The PDK used here is IHP SG13G2 with a modified .lib file: the timing, capacitance and power values were changed, while the .lef, .gds and wire RC files are unchanged. All results below are for the modified .lib, and differ from what the original PDK gives.

`src/rtl/mem_test_pkg.sv`:
```
// Shared types for the memory write/read-back test engine.
// Holds the pass state encoding and the pattern mode encoding.
package mem_test_pkg;

    typedef enum logic [2:0] {
        IDLE  = 3'd0,
        WRITE = 3'd1,
        READ  = 3'd2,
        DRAIN = 3'd3,
        DONE  = 3'd4
    } state_e;

    typedef enum logic [1:0] {
        MODE_CONST = 2'd0,
        MODE_ADDR  = 2'd1,
        MODE_LFSR  = 2'd2,
        MODE_WALK  = 2'd3
    } mode_e;

endpackage

```
`src/rtl/mem_test_patgen.sv`:
```
// Pattern generator: yields the word for index i in the selected mode.
// Output is registered; load restarts at index 0, adv steps one word.
module mem_test_patgen
    import mem_test_pkg::*;
#(
    parameter int          DATA_W    = 32,
    parameter int          ADDR_W    = 24,
    parameter logic [31:0] TST_PATT  = 32'hFFFF_FFFF,
    parameter logic [31:0] LFSR_SEED = 32'h0000_0001,
    parameter logic [31:0] LFSR_TAPS = 32'h8020_0003
) (
    input  logic              clk,
    input  logic              reset,
    input  logic              load,
    input  logic              adv,
    input  mode_e             mode,
    output logic [DATA_W-1:0] data
);

    localparam int PW = (DATA_W > ADDR_W) ? DATA_W : ADDR_W;
    localparam logic [DATA_W-1:0] PATT = DATA_W'(TST_PATT);
    localparam logic [DATA_W-1:0] SEED = DATA_W'(LFSR_SEED);
    localparam logic [DATA_W-1:0] TAPS = DATA_W'(LFSR_TAPS);

    logic [ADDR_W-1:0] idx_q, idx_d;
    logic [DATA_W-1:0] lfsr_q, lfsr_d;
    logic [DATA_W-1:0] walk_q, walk_d;
    logic [DATA_W-1:0] data_q, data_d;

    function automatic logic [DATA_W-1:0] lfsr_step(
        input logic [DATA_W-1:0] s
    );
        return s[0] ? ((s >> 1) ^ TAPS) : (s >> 1);
    endfunction

    function automatic logic [DATA_W-1:0] pattern(
        input mode_e             m,
        input logic [ADDR_W-1:0] i,
        input logic [DATA_W-1:0] l,
        input logic [DATA_W-1:0] w
    );
        logic [PW-1:0] x;
        x = PW'(i);
        unique case (m)
            MODE_CONST: return PATT;
            MODE_ADDR:  return x[DATA_W-1:0];
            MODE_LFSR:  return l;
            MODE_WALK:  return w;
            default:    return '0;
        endcase
    endfunction

    // next generator state and the pattern word it selects
    always_comb begin
        idx_d  = idx_q;
        lfsr_d = lfsr_q;
        walk_d = walk_q;
        if (load) begin
            idx_d  = '0;
            lfsr_d = SEED;
            walk_d = DATA_W'(1);
        end else if (adv) begin
            idx_d  = idx_q + 1'b1;
            lfsr_d = lfsr_step(lfsr_q);
            walk_d = {walk_q[DATA_W-2:0], walk_q[DATA_W-1]};
        end
        data_d = pattern(mode, idx_d, lfsr_d, walk_d);
    end

    // generator state registers
    always_ff @(posedge clk or negedge reset) begin
        if (!reset) begin
            idx_q  <= '0;
            lfsr_q <= '0;
            walk_q <= '0;
            data_q <= '0;
        end else begin
            idx_q  <= idx_d;
            lfsr_q <= lfsr_d;
            walk_q <= walk_d;
            data_q <= data_d;
        end
    end

    assign data = data_q;

endmodule

```
`config.mk`:
```
export PLATFORM = ihp-sg13g2
export DESIGN_NAME = mem_test_patgen
export DESIGN_NICKNAME = d
export VERILOG_FILES = /design/src/rtl/mem_test_pkg.sv /design/src/rtl/mem_test_patgen.sv
export SDC_FILE = /design/constraint.sdc
export NUM_CORES = 1
export LEC_CHECK = 0
export ABC_AREA = 1
export BUFFER_PORTS_ARGS = -buffer_cell sg13g2_buf_2
export CELL_PAD_IN_SITES_DETAIL_PLACEMENT = 2
export CELL_PAD_IN_SITES_GLOBAL_PLACEMENT = 2
export CORE_ASPECT_RATIO = 1.2
export CORE_MARGIN = 35
export CORE_UTILIZATION = 40
export CTS_BUF_LIST = sg13g2_buf_8
export DETAILED_ROUTE_END_ITERATION = 10
export LIB_FILES = /design/modified/sg13g2_stdcell_typ_1p20V_25C.lib
export PLACE_DENSITY_LB_ADDON = 0.2
export SLEW_MARGIN = 40
export SYNTH_ARGS = -nofsm -noshare
export SYNTH_HDL_FRONTEND = slang
export SYNTH_SLANG_ARGS = --single-unit
export TNS_END_PERCENT = 50
```
`constraint.sdc`:
```
create_clock -name clk -period 3.2 [get_ports clk]
set_input_delay 0.64 -clock clk [delete_from_list [all_inputs] [get_ports clk]]
set_output_delay 0.64 -clock clk [all_outputs]
set_load 0.02 [all_outputs]
```
`ihp-sg13g2_excerpts/config.mk`:
```
# From ihp-sg13g2/config.mk (excerpt)
# A value set with ?= is a default, which the design's own settings replace.
export DONT_USE_CELLS += \
sg13g2_lgcp_1 \
sg13g2_sighold \
sg13g2_slgcp_1 \
sg13g2_dfrbp_2
export CORE_MARGIN ?= 17.5
export PLACE_DENSITY ?= 0.65
export MIN_ROUTING_LAYER    ?= Metal2
export MAX_ROUTING_LAYER    ?= Metal5
```
`ihp-sg13g2_excerpts/tech.lef`:
```
# From ihp-sg13g2/lef/sg13g2_tech.lef (excerpt)
LAYER Metal1
  TYPE ROUTING ;
  DIRECTION HORIZONTAL ;
  PITCH 0.42 ;
  WIDTH 0.16 ;
END Metal1
LAYER Metal2
  TYPE ROUTING ;
  DIRECTION VERTICAL ;
  PITCH 0.48 ;
  WIDTH 0.20 ;
END Metal2
LAYER Metal3
  TYPE ROUTING ;
  DIRECTION HORIZONTAL ;
  PITCH 0.42 ;
  WIDTH 0.20 ;
END Metal3
LAYER Metal4
  TYPE ROUTING ;
  DIRECTION VERTICAL ;
  PITCH 0.48 ;
  WIDTH 0.20 ;
END Metal4
LAYER Metal5
  TYPE ROUTING ;
  DIRECTION HORIZONTAL ;
  PITCH 0.42 ;
  WIDTH 0.20 ;
END Metal5
# From ihp-sg13g2/lef/sg13g2_stdcell.lef (excerpt)
SITE CoreSite
  CLASS CORE ;
  SIZE 0.48 BY 3.78 ;
END CoreSite
```
`ihp-sg13g2_excerpts/setRC.tcl`:
```
# From ihp-sg13g2/setRC.tcl (excerpt)
# Resistance in kohm and capacitance in pF, per um of wire. Final timing uses extracted values instead.
set_layer_rc -layer Metal2 -resistance 2.53519E-03 -capacitance 1.69121E-04
set_layer_rc -layer Metal3 -resistance 1.54329E-03 -capacitance 1.82832E-04
set_layer_rc -layer Metal4 -resistance 6.31424E-04 -capacitance 1.66454E-04
set_layer_rc -layer Metal5 -resistance 6.84051E-04 -capacitance 8.57431E-05
set_wire_rc -signal -resistance 2.07259E-03 -capacitance 1.73072E-04
set_wire_rc -clock -resistance 2.48603E-03 -capacitance 1.44812E-04
```
`ihp-sg13g2_excerpts/modified/cells.lib`:
```
/* Modified .lib (not the original IHP SG13G2 values) */
/* An excerpt, not the whole library; the values are the modified ones that the flow read. It holds,
   for a selection of cell families, the type with the most total area after synthesis of the first
   run. It also covers part of the worst setup path after layout of the first run. Some of that
   path's arcs have their delay table, with only the index points near the path's slews and loads.
   Further tables are examples, with their first few index points only. Other cells, attributes and
   tables are omitted. */
/* /design/modified/sg13g2_stdcell_typ_1p20V_25C.lib (modified) */
library (sg13g2_stdcell_typ_1p20V_25C) {
  delay_model : table_lookup;
  capacitive_load_unit (1,pf);
  leakage_power_unit : "1pW";
  time_unit : "1ns";
  voltage_unit : "1V";
  nom_voltage : 1.2;
  power_lut_template (POWER_7x7ds1) {
    variable_1 : input_transition_time;
    variable_2 : total_output_net_capacitance;
  }
  lu_table_template (TIMING_DELAY_7x7ds1) {
    variable_1 : input_net_transition;
    variable_2 : total_output_net_capacitance;
  }
  power_lut_template (passive_POWER_7x1ds1) {
    variable_1 : input_transition_time;
  }
  cell (sg13g2_a21oi_1) {
    area : 9.072;
    cell_leakage_power : 144.241;
    pin (Y) {
      direction : "output";
      function : "!((A1*A2)+B1)";
      max_capacitance : 0.3;
      timing () {
        related_pin : "A1";
        timing_sense : negative_unate;
        timing_type : combinational;
        cell_rise (TIMING_DELAY_7x7ds1) {
          index_1 ("0.0186, 0.0966, 0.174");
          index_2 ("0.001, 0.0234");
          values ( \
            "0.0342444, 0.130453", \
            "0.0530329, 0.154148", \
            "0.0633177, 0.17407" \
          );
        }
      }
      internal_power () {
        related_pin : "B1";
        rise_power (POWER_7x7ds1) {
          index_1 ("0.0186, 0.0966");
          index_2 ("0.001, 0.0234");
          values ( \
            "0.00280007, 0.00335874", \
            "0.00272585, 0.00304801" \
          );
        }
      }
    }
    pin (A1) {
      direction : "input";
      capacitance : 0.0036167;
    }
    pin (A2) {
      direction : "input";
      capacitance : 0.00365939;
    }
    pin (B1) {
      direction : "input";
      capacitance : 0.00345395;
    }
  }
  cell (sg13g2_and2_1) {
    area : 9.072;
    cell_leakage_power : 137.61;
    pin (X) {
      direction : "output";
      function : "(A*B)";
      max_capacitance : 0.3;
      timing () {
        related_pin : "A";
        timing_sense : positive_unate;
        timing_type : combinational;
        cell_rise (TIMING_DELAY_7x7ds1) {
          index_1 ("0.0186, 0.0966");
          index_2 ("0.001, 0.0234");
          values ( \
            "0.0437563, 0.0891541", \
            "0.0650016, 0.111042" \
          );
        }
      }
    }
    pin (A) {
      direction : "input";
      capacitance : 0.00300022;
    }
    pin (B) {
      direction : "input";
      capacitance : 0.00299262;
    }
  }
  cell (sg13g2_buf_1) {
    area : 7.2576;
    cell_leakage_power : 86.0473;
    pin (X) {
      direction : "output";
      function : "A";
      max_capacitance : 0.3;
    }
    pin (A) {
      direction : "input";
      capacitance : 0.00314611;
    }
  }
  cell (sg13g2_buf_2) {
    area : 9.072;
    pin (X) {
      direction : "output";
      function : "A";
      max_capacitance : 0.6;
      timing () {
        related_pin : "A";
        timing_sense : positive_unate;
        timing_type : combinational;
        cell_rise (TIMING_DELAY_7x7ds1) {
          index_1 ("0.0186, 0.0966, 0.174");
          index_2 ("0.001, 0.0468");
          values ( \
            "0.0633572, 0.142608", \
            "0.105664, 0.186137", \
            "0.133038, 0.215185" \
          );
        }
      }
    }
    pin (A) {
      direction : "input";
      capacitance : 0.00364077;
    }
  }
  cell (sg13g2_dfrbpq_1) {
    area : 48.9888;
    cell_leakage_power : 331.835;
    pin (Q) {
      direction : "output";
      function : "IQ";
      max_capacitance : 0.3;
      timing () {
        related_pin : "CLK";
        timing_sense : non_unate;
        timing_type : rising_edge;
        cell_rise (TIMING_DELAY_7x7ds1) {
          index_1 ("0.0186, 0.0966");
          index_2 ("0.001, 0.0234");
          values ( \
            "0.171943, 0.243712", \
            "0.213271, 0.285672" \
          );
        }
      }
    }
    pin (CLK) {
      direction : "input";
      capacitance : 0.00373907;
      internal_power () {
        rise_power (passive_POWER_7x1ds1) {
          index_1 ("0.0186, 0.0966");
          values ( \
            "0.012041, 0.0116199" \
          );
        }
      }
    }
    pin (D) {
      direction : "input";
      capacitance : 0.00191649;
    }
    pin (RESET_B) {
      direction : "input";
      capacitance : 0.00686699;
    }
    ff (IQ,IQN) {
      clear : "RESET_B'";
      clocked_on : "CLK";
      next_state : "D";
    }
  }
  cell (sg13g2_inv_1) {
    area : 5.4432;
    cell_leakage_power : 84.4243;
    pin (Y) {
      direction : "output";
      function : "!(A)";
      max_capacitance : 0.3;
      timing () {
        related_pin : "A";
        timing_sense : negative_unate;
        timing_type : combinational;
        cell_fall (TIMING_DELAY_7x7ds1) {
          index_1 ("0.0186, 0.0966");
          index_2 ("0.001, 0.0234");
          values ( \
            "0.0127256, 0.0461748", \
            "0.0253979, 0.075424" \
          );
        }
      }
    }
    pin (A) {
      direction : "input";
      capacitance : 0.00335492;
    }
  }
  cell (sg13g2_nand2_1) {
    area : 7.2576;
    cell_leakage_power : 59.3093;
    pin (Y) {
      direction : "output";
      function : "!(A*B)";
      max_capacitance : 0.3;
    }
    pin (A) {
      direction : "input";
      capacitance : 0.00409802;
    }
    pin (B) {
      direction : "input";
      capacitance : 0.00422893;
    }
  }
  cell (sg13g2_nand2_2) {
    area : 10.8864;
    pin (Y) {
      direction : "output";
      function : "!(A*B)";
      max_capacitance : 0.6;
      timing () {
        related_pin : "A";
        timing_sense : negative_unate;
        timing_type : combinational;
        cell_fall (TIMING_DELAY_7x7ds1) {
          index_1 ("0.0966, 0.174");
          index_2 ("0.001, 0.0468, 0.078");
          values ( \
            "0.0345516, 0.120618, 0.168406", \
            "0.0429262, 0.146149, 0.196867" \
          );
        }
      }
    }
    pin (A) {
      direction : "input";
      capacitance : 0.0079401;
    }
    pin (B) {
      direction : "input";
      capacitance : 0.00811264;
    }
  }
  cell (sg13g2_nor2_1) {
    area : 7.2576;
    cell_leakage_power : 110.288;
    pin (Y) {
      direction : "output";
      function : "!(A+B)";
      max_capacitance : 0.3;
      timing () {
        related_pin : "B";
        timing_sense : negative_unate;
        timing_type : combinational;
        cell_rise (TIMING_DELAY_7x7ds1) {
          index_1 ("0.0186, 0.0966");
          index_2 ("0.001, 0.0234");
          values ( \
            "0.0233928, 0.110803", \
            "0.0384901, 0.134104" \
          );
        }
      }
    }
    pin (A) {
      direction : "input";
      capacitance : 0.00328393;
    }
    pin (B) {
      direction : "input";
      capacitance : 0.00315258;
    }
  }
  cell (sg13g2_nor3_2) {
    area : 16.3296;
    pin (Y) {
      direction : "output";
      function : "!(A+B+C)";
      max_capacitance : 0.6;
      timing () {
        related_pin : "C";
        timing_sense : negative_unate;
        timing_type : combinational;
        cell_rise (TIMING_DELAY_7x7ds1) {
          index_1 ("0.0186, 0.0966, 0.174");
          index_2 ("0.001, 0.0468");
          values ( \
            "0.0305566, 0.167327", \
            "0.0458881, 0.186674", \
            "0.0553021, 0.206876" \
          );
        }
      }
    }
    pin (A) {
      direction : "input";
      capacitance : 0.00622047;
    }
    pin (B) {
      direction : "input";
      capacitance : 0.00621194;
    }
    pin (C) {
      direction : "input";
      capacitance : 0.0060176;
    }
  }
  cell (sg13g2_o21ai_1) {
    area : 9.072;
    cell_leakage_power : 121.574;
    pin (Y) {
      direction : "output";
      function : "!((A1+A2)*B1)";
      max_capacitance : 0.3;
      timing () {
        related_pin : "A2";
        timing_sense : negative_unate;
        timing_type : combinational;
        cell_rise (TIMING_DELAY_7x7ds1) {
          index_1 ("0.0186, 0.0966");
          index_2 ("0.001, 0.0234");
          values ( \
            "0.0385993, 0.1428", \
            "0.0580123, 0.166315" \
          );
        }
      }
      internal_power () {
        related_pin : "B1";
        rise_power (POWER_7x7ds1) {
          index_1 ("0.0186, 0.0966, 0.174");
          index_2 ("0.001, 0.0234, 0.039");
          values ( \
            "0.00214041, 0.00278949, 0.00277986", \
            "0.00194658, 0.00249118, 0.00254044", \
            "0.00213398, 0.00230836, 0.00248069" \
          );
        }
      }
    }
    pin (A1) {
      direction : "input";
      capacitance : 0.00404586;
    }
    pin (A2) {
      direction : "input";
      capacitance : 0.00400872;
    }
    pin (B1) {
      direction : "input";
      capacitance : 0.00385156;
    }
  }
  cell (sg13g2_xnor2_1) {
    area : 14.5152;
    cell_leakage_power : 163.604;
    pin (Y) {
      direction : "output";
      function : "!(A^B)";
      max_capacitance : 0.3;
      timing () {
        related_pin : "A";
        timing_sense : non_unate;
        timing_type : combinational;
        cell_rise (TIMING_DELAY_7x7ds1) {
          index_1 ("0.0186, 0.0966, 0.174");
          index_2 ("0.001, 0.0234, 0.039");
          values ( \
            "0.0533082, 0.182687, 0.27082", \
            "0.080299, 0.214211, 0.302701", \
            "0.0970663, 0.24144, 0.330694" \
          );
        }
      }
    }
    pin (A) {
      direction : "input";
      capacitance : 0.00775807;
    }
    pin (B) {
      direction : "input";
      capacitance : 0.00702187;
    }
  }
}
```
Results with the modified .lib:
# Word-level counts from Yosys, hierarchy flattened
# Index checks and enable logic that the tools add are counted.
# op_classes
add_sub_neg	1
n_eq_ne	3
n_bitwise	1
n_reduce_logical	1
muxes	8
# ops
op	n
two-way mux 32 bit	5
one-hot mux 32 bit (4 select lines)	1
two-way mux 24 bit	2
adder 24 x 1 -> 24 bit, second input constant	1
== test 2 bit, second input constant	2
NOT 3 -> 4 bit	1
== test 2 x 1 -> 1 bit, second input constant	1
logical NOT 2 bit	1
# totals
word_cells	18
out_inout_bits	32
reg_bits	120

# Depth between registers and ports, before layout
# Gate-level depths: netlist of the first run.
# logic_depth
word_depth	5
mapped_depth	16
ltp_nobuf	15

# Least setup slack after synthesis of the first run
# Ideal clock, no wire load.
# synth_timing
path_kind	input to register
from	in adv
to	reg data_q[22], in the netlist data[22]
path_slack_ns	1.352
t_required_ns	3.073
path_stages	15
setup_time_ns	0.127
t_arrival_ns	1.722
n_path_buf	1
cell_sequence	buf_8 > nand2_2 > nor3_2 > nand3_1 > nor3_2 > nand3_1 > nor3_2 > nand3_1 > nor3_2 > nand2_1 > nor2_2 > inv_1 > o21ai_1 > nand3_1 > nand2_1
# synth_via
elab_chain_cells	3
# synth_rtl
item	line_no	source
start: declaration	mem_test_patgen.sv:15	input logic adv,
two-way mux 32 bit or two-way mux 24 bit (tied branches)	mem_test_patgen.sv:62	end else if (adv) begin
two-way mux 32 bit or two-way mux 24 bit (tied branches)	mem_test_patgen.sv:58	if (load) begin
one-hot mux 32 bit (4 select lines) (*)	mem_test_patgen.sv:44	unique case (m)
net data_d[22]	mem_test_patgen.sv:28	logic [DATA_W-1:0] data_q, data_d;
end signal: assignment	mem_test_patgen.sv:81	data_q <= data_d;
end: declaration	mem_test_patgen.sv:28	
# Mark *: on every way through the listed nets, which the timed path passes. The rest lies on a longest branch.

# Worst setup path in the final report of the first run
# layout_timing
from	in adv
to	reg data_q[18], in the netlist data[18]
# The elaborated chain is that of the path after synthesis.

# The excerpt's cells in the synthesized netlist of the first run
# synth_cell_usage
cell_type	n	total_area_um2
dfrbpq_1	120	5878.7
o21ai_1	92	834.6
a21oi_1	86	780.2
nor2_1	63	457.2
inv_1	71	386.5
nand2_1	36	261.3
buf_1	35	254.0
nor3_2	5	81.6
xnor2_1	2	29.0
and2_1	3	27.2
nand2_2	1	10.9
types not in the excerpt (8)	45	451.8
all cells	559	9453.0

# Cell delays on the worst setup path of the routed design of the first run
# Extracted parasitics: loads include the wires, and delays are computed at the effective capacitance, not at the whole load.
# layout_launch
path_kind	input to register
input_arrival_ns	0.6400
# layout_path_arcs
cell_type	arc	edges	wire_delay_in_ns	input_slew_ns	load_cap_pF	cell_delay_ns	out_arrival_ns
buf_2	A -> X	rise -> rise	0.0001	0.0002	0.0397	0.1198	0.7599
nand2_2	A -> Y	rise -> fall	0.0003	0.1009	0.0155	0.0625	0.8226
nor3_2	C -> Y	fall -> rise	0.0001	0.0484	0.0208	0.0960	0.9188
nand3_1	A -> Y	rise -> fall	0.0004	0.1066	0.0145	0.1147	1.0339
nor3_2	C -> Y	fall -> rise	0.0001	0.1042	0.0210	0.1085	1.1426
nand3_1	A -> Y	rise -> fall	0.0001	0.1108	0.0219	0.1511	1.2938
nor3_2	C -> Y	fall -> rise	0.0005	0.1460	0.0226	0.1216	1.4159
nand3_1	A -> Y	rise -> fall	0.0002	0.1204	0.0154	0.1228	1.5389
nor3_2	C -> Y	fall -> rise	0.0002	0.1111	0.0402	0.1691	1.7082
nand2_1	A -> Y	rise -> fall	0.0010	0.1858	0.0098	0.0861	1.7953
nor2_1	B -> Y	fall -> rise	0.0001	0.0658	0.0114	0.0755	1.8709
inv_1	A -> Y	rise -> fall	0.0001	0.0754	0.0159	0.0520	1.9230
o21ai_1	A2 -> Y	fall -> rise	0.0003	0.0421	0.0099	0.0864	2.0098
nand3_1	A -> Y	rise -> fall	0.0001	0.0860	0.0068	0.0739	2.0837
nand2_1	A -> Y	fall -> rise	0.0001	0.0621	0.0029	0.0289	2.1127
# layout_path_end
t_arrival_ns	2.1127
t_required_ns	3.4548
path_slack_ns	1.3421

Results with the modified .lib:
==> metrics.csv, run 1 <==
metric;value;unit
synth warn;1;
total power;5.07;mW
Via density;6.11;
period utilization;58.1;%
final setup vio count;0;
Pre-antenna DRT Iters;7;
Die Height;238;um
terminus of the critical flop-to-flop path;data[18];
Layout Nets;685;
Startpoint Class;input port;
setup repair bufs after CTS;0;
post_cts resized;0;
slowest stage cell, crit path;nor3_2;
area delta synth->final;18.7;%
Slew HR;86.1;%
cell area after synthesis;0.00945;mm^2
via count;4185;
maximum vdd drop;4.35;mV
# Taps;0;
Clock Skew;4.13;ps
Routed WL per cell;29.2;um
vias in the first global route;4689;
CTS tree;done;
first-pass GRT wire length;31800;um
Sum Neg Setup Slack;0;ps
Hold WC Path Type;register to register;
Port-buffer cells;37;
I/O pin total;38;
Hold WS;305;ps
Hold-fix buffers, CTS;0;
# DRC;0;
RD Place Congestion;0.495;
NetSw;0.845;mW
TritonCTS buffer count;49;
crit path buf inv count;2;
Worst Path Required;3450;ps
pin count of the biggest net entering global routing;17;
RSZ-0062 raised after global routing;false;
synthesis-stage register bit count;120;
CP peak stage delay;170;ps
total wire length;20000;um
Slew @ Worst Pin;349;ps
Critical Path, Cell by Cell;buf_2 -> nand2_2 -> nor3_2 -> nand3_1 -> nor3_2 -> nand3_1 -> nor3_2 -> nand3_1 -> nor3_2 -> nand2_1 -> nor2_1 -> inv_1 -> o21ai_1 -> nand3_1 -> nand2_1;
Final ANT Viol Nets;0;
outcome;finished, violations left;
sequential share of power;46.0;%
Sink Count;120;
Detail Placement HPWL;14900;um
Net Sw Frac;16.6;%
Pwr Density;452;mW/mm^2
die width;210;um
Clock Root Buffer;buf_8;
largest delay contributor family on the critical path;simple AND/OR/NAND/NOR gates;
number of H-tree levels;5;
Worst Reg-to-Reg Cells;14;
Crit. End Element;register;
hold path depth;2;
cell count after synthesis;559;
Iteration-0 DRC Markers;132;
clock slew at reported path FFs;30;ps
Crit path arrival time;2110;ps
Distinct cells, synth;19;
hold wc startpoint;idx_q[13];
failing checks;fanout limit;
r2r setup slk;1510;ps
worst-skew pair later-pin latency;380;ps
Synth Net Count;565;
initial antenna violation count;0;
commonest non-fill, non-tap cell in the layout;dfrbpq_1;
fin crit period;1860;ps
kind of critical path;input port to register;
Max Freq;538;MHz
most frequent cells in the layout;120 x dfrbpq_1, 92 x o21ai_1, 86 x a21oi_1;
hold endpoint;idx_q[13];
final hold viol count;0;
total track usage;5.38;%
row count;43;
Core ar.;0.0228;mm^2
syn avg cell area;16.9;um^2
share of cells above drive strength 1;14.2;%
die area;0.0501;mm^2
reg2reg start;idx_q[0];
clock network power share;49.0;%
GRT overflow;0;
final slew viol count;0;
clk buf depth;3;
LEAKAGE;552;nW
Ant. Diodes;0;
max-fanout violation count;1;
initial core utilization;41.5;%
logic gate share of total power;5.1;%
crit-path max FO;7;
Int Pwr;4.23;mW
sequential element share of the synthesized area;62.2;%
Max-cap violations;0;
synthesized netlist by cell type:
| master | count | area (um^2) |
|---|---|---|
| a21o_1 | 6 | 76.2 |
| a21oi_1 | 86 | 780 |
| and2_1 | 3 | 27.2 |
| and3_1 | 1 | 12.7 |
| buf_1 | 35 | 254 |
| buf_8 | 1 | 23.6 |
| dfrbpq_1 | 120 | 5880 |
| inv_1 | 71 | 386 |
| nand2_1 | 36 | 261 |
| nand2_2 | 1 | 10.9 |
| nand3_1 | 8 | 72.6 |
| nor2_1 | 63 | 457 |
| nor2_2 | 1 | 10.9 |
| nor2b_1 | 2 | 18.1 |
| nor3_1 | 25 | 227 |
| nor3_2 | 5 | 81.6 |
| nor4_1 | 1 | 10.9 |
| o21ai_1 | 92 | 835 |
| xnor2_1 | 2 | 29.0 |
metrics by stage:
| step | instance area (um^2) | instances | setup WS, ps | utilization, % |
|---|---|---|---|---|
| final | 11200 | 685 | 1340 | 49.2 |
| after global routing | 11200 | 685 | 1160 | 49.2 |
| after CTS | 11200 | 685 | 1340 | 49.2 |
| after detailed placement | 10000 | 628 | 975 | 44.0 |
| after global placement | 10000 | 628 | 1070 | 44.0 |
| after floorplan | 9450 | 559 | 1350 | - |
how the worst max path moves through the flow:
stage	start	end	slack, ps	cells after the start
6_report	adv	data[18]	1340	15
5_1_grt	adv	data[18]	1160	15
4_1_cts	adv	data[18]	1340	15
3_5_place_dp	adv	data[18]	970	15
3_3_place_gp	adv	data[23]	1070	13
2_1_floorplan	adv	data[22]	1350	15
routing by layer:
metal   global-route usage (%)  routed length, um
Metal2                    14.1              11500
Metal3                    8.04               8400
Metal4                       0                103
Metal5                       0                  0
cell families after synthesis:
logic type / count (synthesis) / share of synthesized area (%)
compound gates: 184 / 17.9
flops: 120 / 62.2
buf+inv: 107 / 7.02
simple gates: 146 / 12.6
xor+xnor: 2 / 0.307
registers in the layout, summed over array words and instances (netlist names):
name and count:
walk_q 32, lfsr_q 32, idx_q 24, data 32
power groups by stage:
stage               clock network (mW)  registers (mW)  logic [mW]
global route                      2.58            2.34       0.285
finish                            2.49            2.33       0.257
detailed placement                   0            2.35       0.261
floorplan                            0            2.37       0.119
CTS                               2.50            2.33       0.264
global placement                     0            2.35       0.256
area by class of cell:
class                      count  area [um^2]
clock inverter                 8         43.5
multi-input combinational    332         2910
inverter                      71          386
sequential                   120         5880
clock buffer                  49         1160
timing repair buffer         105          842
fill                        1451        11600
tightest hold or removal path: cells and delay by family (launching register included):
kind             cells  cell delay [ps]
and+or+nand+nor      2               70
DFF                  1              200
Power figures use the tool's default switching activity.
==> run 2, diff against run 1 <==
--- a/config.mk
+++ b/config.mk
@@ -11,7 +11,7 @@
 export CELL_PAD_IN_SITES_GLOBAL_PLACEMENT = 2
 export CORE_ASPECT_RATIO = 1.2
 export CORE_MARGIN = 35
-export CORE_UTILIZATION = 40
+export CORE_UTILIZATION = 37
 export CTS_BUF_LIST = sg13g2_buf_8
 export DETAILED_ROUTE_END_ITERATION = 10
 export LIB_FILES = /design/modified/sg13g2_stdcell_typ_1p20V_25C.lib
==> constraint.sdc (replaced) <==
create_clock -name clk -period 1.5 [get_ports clk]
set_input_delay 0.3 -clock clk [delete_from_list [all_inputs] [get_ports clk]]
set_output_delay 0.3 -clock clk [all_outputs]
set_load 0.02 [all_outputs]
Results with the modified .lib:
==> run 2 against run 1 <==
Against the previous run: the run still ends with fanout limit unresolved; sequential power up 110%; critical path depth fell by 1; clock-buffer cell count unchanged; register-to-register slack got worse by 1500 ps; combinational power is 140% higher; utilization fell by 2.3 points; sequential cell count unchanged; clock power is 110% higher; largest cell class unchanged; highest routed layer unchanged.
==> metrics.csv, run 2 (same netlist as run 1, synthesis figures left out) <==
metric;value;unit;change
hold wc startpoint;load;;
RSZ-0062 raised after global routing;true;;
hold path depth;2;;unchanged
final instance area;0.0116;mm^2;+3.5%
Worst Slack Setup Final;30.9;ps;-1310 ps
final hold viol count;0;;unchanged
vias in the first global route;4706;;+0.36%
TritonCTS buffer count;49;;unchanged
r2r setup slk;30;ps;-1480 ps
Crit path arrival time;1720;ps;-390 ps
Sum Neg Setup Slack;0;ps;unchanged
Max-cap violations;0;;unchanged
kind of critical path;register to register;;
initial antenna violation count;0;;unchanged
Worst Path Required;1750;ps;-1700 ps
Area after DPL;0.0104;mm^2;+3.5%
Slew HR;86.6;%;+0.54 points
GRT overflow;0;;unchanged
share of cells above drive strength 1;17.8;%;+3.7 points
fillers;1595;;+9.9%
Worst Reg-to-Reg Cells;14;;unchanged
Sink Count;120;;unchanged
commonest non-fill, non-tap cell in the layout;dfrbpq_1;;
clock slew at reported path FFs;30;ps;about the same
Clock Skew;9.49;ps;+5.35 ps
Pre-antenna DRT Iters;4;;-3
total wire length;21000;um;+4.9%
via count;4282;;+2.3%
Clock Root Buffer;buf_8;;
Final ANT Viol Nets;0;;unchanged
period utilization;97.9;%;
reg2reg start;idx_q[0];;
pin count of the biggest net entering global routing;17;;unchanged
total track usage;5.38;%;-0.0076 points
failing checks;fanout limit;;
Hold WC Path Type;input port to register;;
Via density;6.01;;-1.7%
Startpoint Class;register;;
Max Freq;681;MHz;
most frequent cells in the layout;118 x dfrbpq_1, 92 x o21ai_1, 85 x a21oi_1;;
Iteration-0 DRC Markers;144;;+9.1%
die area;0.0529;mm^2;+5.5%
Slew @ Worst Pin;335;ps;-13.6 ps
Layout Utilization;46.9;%;-2.3 points
Port-buffer cells;37;;unchanged
worst-skew pair later-pin latency;390;ps;about the same
number of H-tree levels;5;;unchanged
# Taps;0;;unchanged
I/O pin total;38;;unchanged
total power;10.9;mW;+110%
Die Height;245;um;+2.8%
RD Place Congestion;0.487;;-1.5%
critical path startpoint;idx_q[0];;
outcome;finished, violations left;;
max-fanout violation count;1;;unchanged
Crit. End Element;register;;
Layout Nets;713;;+4.1%
die width;216;um;+2.7%
Detail Placement HPWL;15400;um;+3.6%
Setup WS pre-CTS;-90.9;ps;-1070 ps
LEAKAGE;623;nW;+13%
CP peak stage delay;220;ps;+50 ps
area delta synth->final;22.9;%;
final setup vio count;0;;unchanged
slowest stage cell, crit path;dfrbpq_2;;
Core ar.;0.0247;mm^2;+8.6%
Pwr Density;938;mW/mm^2;+110%
Routed WL per cell;29.5;um;+0.83%
Critical Path, Cell by Cell;nand2_2 -> nor3_2 -> nand3_1 -> nor3_2 -> nand3_1 -> nor3_2 -> nand3_1 -> nor3_2 -> nand3_1 -> buf_2 -> nand2_1 -> a21oi_1 -> nand2_1 -> o21ai_1;;
row count;45;;+4.7%
CTS tree;done;;
hold endpoint;idx_q[8];;
Ant. Diodes;0;;unchanged
initial core utilization;38.2;%;-3.3 points
# DRC;0;;unchanged
terminus of the critical flop-to-flop path;data[19];;
first-pass GRT wire length;32900;um;+3.6%
fin crit period;1470;ps;
crit-path max FO;4;;-3
clk buf depth;3;;unchanged
maximum vdd drop;19.7;mV;+350%
final slew viol count;0;;unchanged
==> run 2: changes by cell type in the layout (fill, tap and decap cells not counted), sizes merged <==
cell / delta
buf: +28
==> run 2: what timing repair did <==
action / 4_1_cts / 5_1_grt
pin swaps: 1 / 3
hold buffers: 0 / 0
gates resized for setup: 0 / 6
setup endpoints to repair: 1 / 14
setup buffers: 1 / 3
endpoints found under the hold margin: 0 / 0
==> run 2: where the power goes <==
| part | total, mW | switching (mW) | internal, mW |
|---|---|---|---|
| sequential | 4.98 | 0.0530 | 4.92 |
| combinational | 0.610 | 0.364 | 0.246 |
| clock | 5.31 | 1.40 | 3.91 |
| total | 10.9 | 1.82 | 9.08 |
==> run 2: layout make-up <==
cell class / instances / area, um^2 / area share, %
Clock buffer: 49 / 1160 / 9.95
Sequential cell: 120 / 5880 / 50.6
Multi-Input combinational cell: 332 / 2920 / 25.2
Clock inverter: 8 / 43.5 / 0.375
Inverter: 71 / 388 / 3.34
Timing Repair Buffer: 133 / 1220 / 10.5
==> run 2: how the worst max path moves through the flow <==
stage	end	slack (ps)	cells past startpoint
3_3_place_gp	data[23]	-50	13
2_1_floorplan	data[22]	-8	15
3_5_place_dp	data[22]	-90	15
5_1_grt	data[19]	-100	14
4_1_cts	data[20]	-0.1	13
6_report	data[19]	30	14
==> run 2: per-layer routing <==
layer   global-route usage [%]  up-vias  routed length, um
Metal1                       -     2244                  -
Metal2                    13.9     2008              12400
Metal3                    8.07       30               8570
Metal5                       0        -                  0
Metal4                       0        0                 95
==> run 2: critical path, delay by kind of cell (launching register included) <==
kind	cells	cell delay, ps
simple gates	11	910
flops	1	220
buf+inv	1	140
compound gates	2	70
==> run 2: metrics by stage <==
stage	hold WS [ps]	cells
2_1_floorplan	279	559
3_3_place_gp	290	652
3_5_place_dp	295	652
4_1_cts	128	710
5_1_grt	124	713
6_report	147	713
==> run 3, diff against run 2 <==
--- a/config.mk
+++ b/config.mk
@@ -10,10 +10,10 @@
 export CELL_PAD_IN_SITES_DETAIL_PLACEMENT = 2
 export CELL_PAD_IN_SITES_GLOBAL_PLACEMENT = 2
 export CORE_ASPECT_RATIO = 1.2
-export CORE_MARGIN = 35
 export CORE_UTILIZATION = 37
 export CTS_BUF_LIST = sg13g2_buf_8
 export DETAILED_ROUTE_END_ITERATION = 10
+export HOLD_SLACK_MARGIN = 0.15
 export LIB_FILES = /design/modified/sg13g2_stdcell_typ_1p20V_25C.lib
 export PLACE_DENSITY_LB_ADDON = 0.2
 export SLEW_MARGIN = 40
Results with the modified .lib:
==> run 3 against run 2 <==
Against the previous run: critical path type unchanged; utilization grew 0.081 points; hold slack gained 55 ps; the run still ends with fanout limit unresolved; first-iteration DRC count grew 26%; non-clock buffer count rose by 2; final cell count grew 0.28%; sequential cell count unchanged.
==> metrics.csv, run 3 (same netlist as run 1, synthesis figures left out) <==
metric;value;unit;change
Clock Root Buffer;buf_8;;
logic gate share of total power;5.6;%;about the same
Crit path arrival time;1710;ps;about the same
RD Place Congestion;0.477;;-2.2%
period utilization;96.7;%;-1.2 points
via count;4350;;+1.6%
Port-buffer cells;37;;unchanged
Startpoint Class;register;;
vias in the first global route;4831;;+2.7%
LEAKAGE;624;nW;+0.19%
fillers;1576;;-1.2%
pin count of the biggest net entering global routing;17;;unchanged
final slew viol count;0;;unchanged
Die Height;210;um;-14%
Core ar.;0.0247;mm^2;unchanged
die width;181;um;-16%
clock network power share;48.7;%;about the same
sequential share of power;45.7;%;about the same
Pwr Density;936;mW/mm^2;-0.19%
total power;10.9;mW;about the same
failing checks;fanout limit;;
share of cells above drive strength 1;18.2;%;+0.37 points
Clock Skew;10.3;ps;+0.766 ps
kind of critical path;register to register;;
initial antenna violation count;0;;unchanged
number of H-tree levels;5;;unchanged
TritonCTS buffer count;49;;unchanged
Detail Placement HPWL;14900;um;-3.4%
slowest stage cell, crit path;dfrbpq_2;;
Int Pwr;9.08;mW;about the same
FF/Latch Area;0.00588;mm^2;unchanged
Max-cap violations;0;;unchanged
CP peak stage delay;210;ps;about the same
crit-path max FO;5;;+1
first-pass GRT wire length;33100;um;+0.44%
die area;0.0380;mm^2;-28%
maximum vdd drop;6.96;mV;-65%
commonest non-fill, non-tap cell in the layout;dfrbpq_1;;
Setup WS pre-CTS;-271;ps;-180 ps
most frequent cells in the layout;118 x dfrbpq_1, 92 x o21ai_1, 85 x a21oi_1;;
Via density;6.08;;+1.3%
initial core utilization;38.2;%;unchanged
Slew @ Worst Pin;332;ps;-3.06 ps
Layout Nets;715;;+0.28%
clock slew at reported path FFs;30;ps;about the same
outcome;finished, violations left;;
Slew HR;86.7;%;+0.12 points
row count;45;;unchanged
Hold WC Path Type;input port to register;;
Sink Count;120;;unchanged
Layout Utilization;47.0;%;+0.081 points
max-fanout violation count;1;;unchanged
I/O pin total;38;;unchanged
worst-skew pair later-pin latency;390;ps;about the same
total wire length;20600;um;-1.9%
Net Sw Frac;16.7;%;-0.019 points
multi-input logic area;0.00292;mm^2;-0.25%
RSZ-0062 raised after global routing;true;;
area delta synth->final;23.1;%;
Crit. End Element;register;;
Pre-antenna DRT Iters;4;;unchanged
# Taps;0;;unchanged
clk buf depth;3;;unchanged
total track usage;7.50;%;+2.1 points
Worst Path Required;1760;ps;about the same
largest delay contributor family on the critical path;simple AND/OR/NAND/NOR gates;;
Worst Slack Setup Final;49.2;ps;+18.3 ps
Iteration-0 DRC Markers;181;;+26%
Critical Path, Cell by Cell;nand2_2 -> nor3_2 -> nand3_1 -> nor3_2 -> nand3_1 -> nor3_2 -> nand3_1 -> nor3_2 -> nand2_1 -> nor2_1 -> inv_1 -> o21ai_1 -> nand3_1 -> nand2_1;;
fin crit period;1450;ps;-18.3 ps
Max Freq;689;MHz;+1.3%
Routed WL per cell;28.8;um;-2.2%
Final ANT Viol Nets;0;;unchanged
final hold viol count;0;;unchanged
NetSw;1.81;mW;-0.13%
# DRC;0;;unchanged
Sum Neg Setup Slack;0;ps;unchanged
CTS tree;done;;
Ant. Diodes;0;;unchanged
crit path buf inv count;1;;unchanged
GRT overflow;0;;unchanged
final setup vio count;0;;unchanged
[run 3: cell count changes in the layout (fill, tap and decap cells not counted), sizes merged]
cell / previous run / this run
dlygate4sd3: 0 / 2
[run 3: layout make-up]
type | instances | area share (%)
Timing Repair Buffer | 135 | 10.7
Sequential cell | 120 | 50.6
Inverter | 71 | 3.34
Multi-Input combinational cell | 332 | 25.1
Clock inverter | 8 | 0.374
Clock buffer | 49 | 9.93
[run 3: power by group through the flow]
| stage | logic [mW] | registers (mW) | clock network (mW) |
|---|---|---|---|
| finish | 0.609 | 4.98 | 5.30 |
| global route | 0.671 | 4.99 | 5.49 |
| CTS | 0.618 | 4.98 | 5.35 |
| detailed placement | 0.607 | 5.02 | 0 |
| global placement | 0.594 | 5.01 | 0 |
| floorplan | 0.254 | 5.05 | 0 |
[run 3: tightest hold or removal path: cells and delay by family]
kind	cells	cell delay (ps)
buf+inv	1	130
compound gates	2	120
[run 3: stage by stage]
stage	hold slack [ps]	std cells	area, um^2
after floorplan	279	559	9450
after global placement	289	646	10300
final	202	715	11600
after detailed placement	297	646	10300
after CTS	183	712	11600
after global routing	192	715	11600
[run 3: repair_timing]
item	in CTS	in global routing
pin swaps	5	6
hold buffers	2	0
setup buffers	7	3
resized for setup	0	7
endpoints found under the setup margin	14	18
endpoints found under the hold margin	5	0
[run 3: per-layer routing]
| layer | vias to the layer above | GRT usage (%) | routed length [um] | part of all wire, % |
|---|---|---|---|---|
| Metal1 | 2250 | - | - | - |
| Metal2 | 2056 | 21.0 | 12500 | 61 |
| Metal3 | 44 | 10.2 | 7890 | 38 |
| Metal4 | 0 | 0 | 182 | 0.88 |
| Metal5 | - | 0 | 0 | 0 |
[run 3: final timing paths]
check	from	end	slack, ps	cells after the start
worst max-delay path	idx_q[0]	data[18]	50	14
worst min-delay path	mode[1]	data[9]	200	3
worst max register to register	idx_q[0]	data[18]	50	14
worst min register to register	lfsr_q[16]	lfsr_q[15]	300	2
max in group asynchronous	reset	lfsr_q[6]	740	3
min in group asynchronous	reset	data[26]	230	1
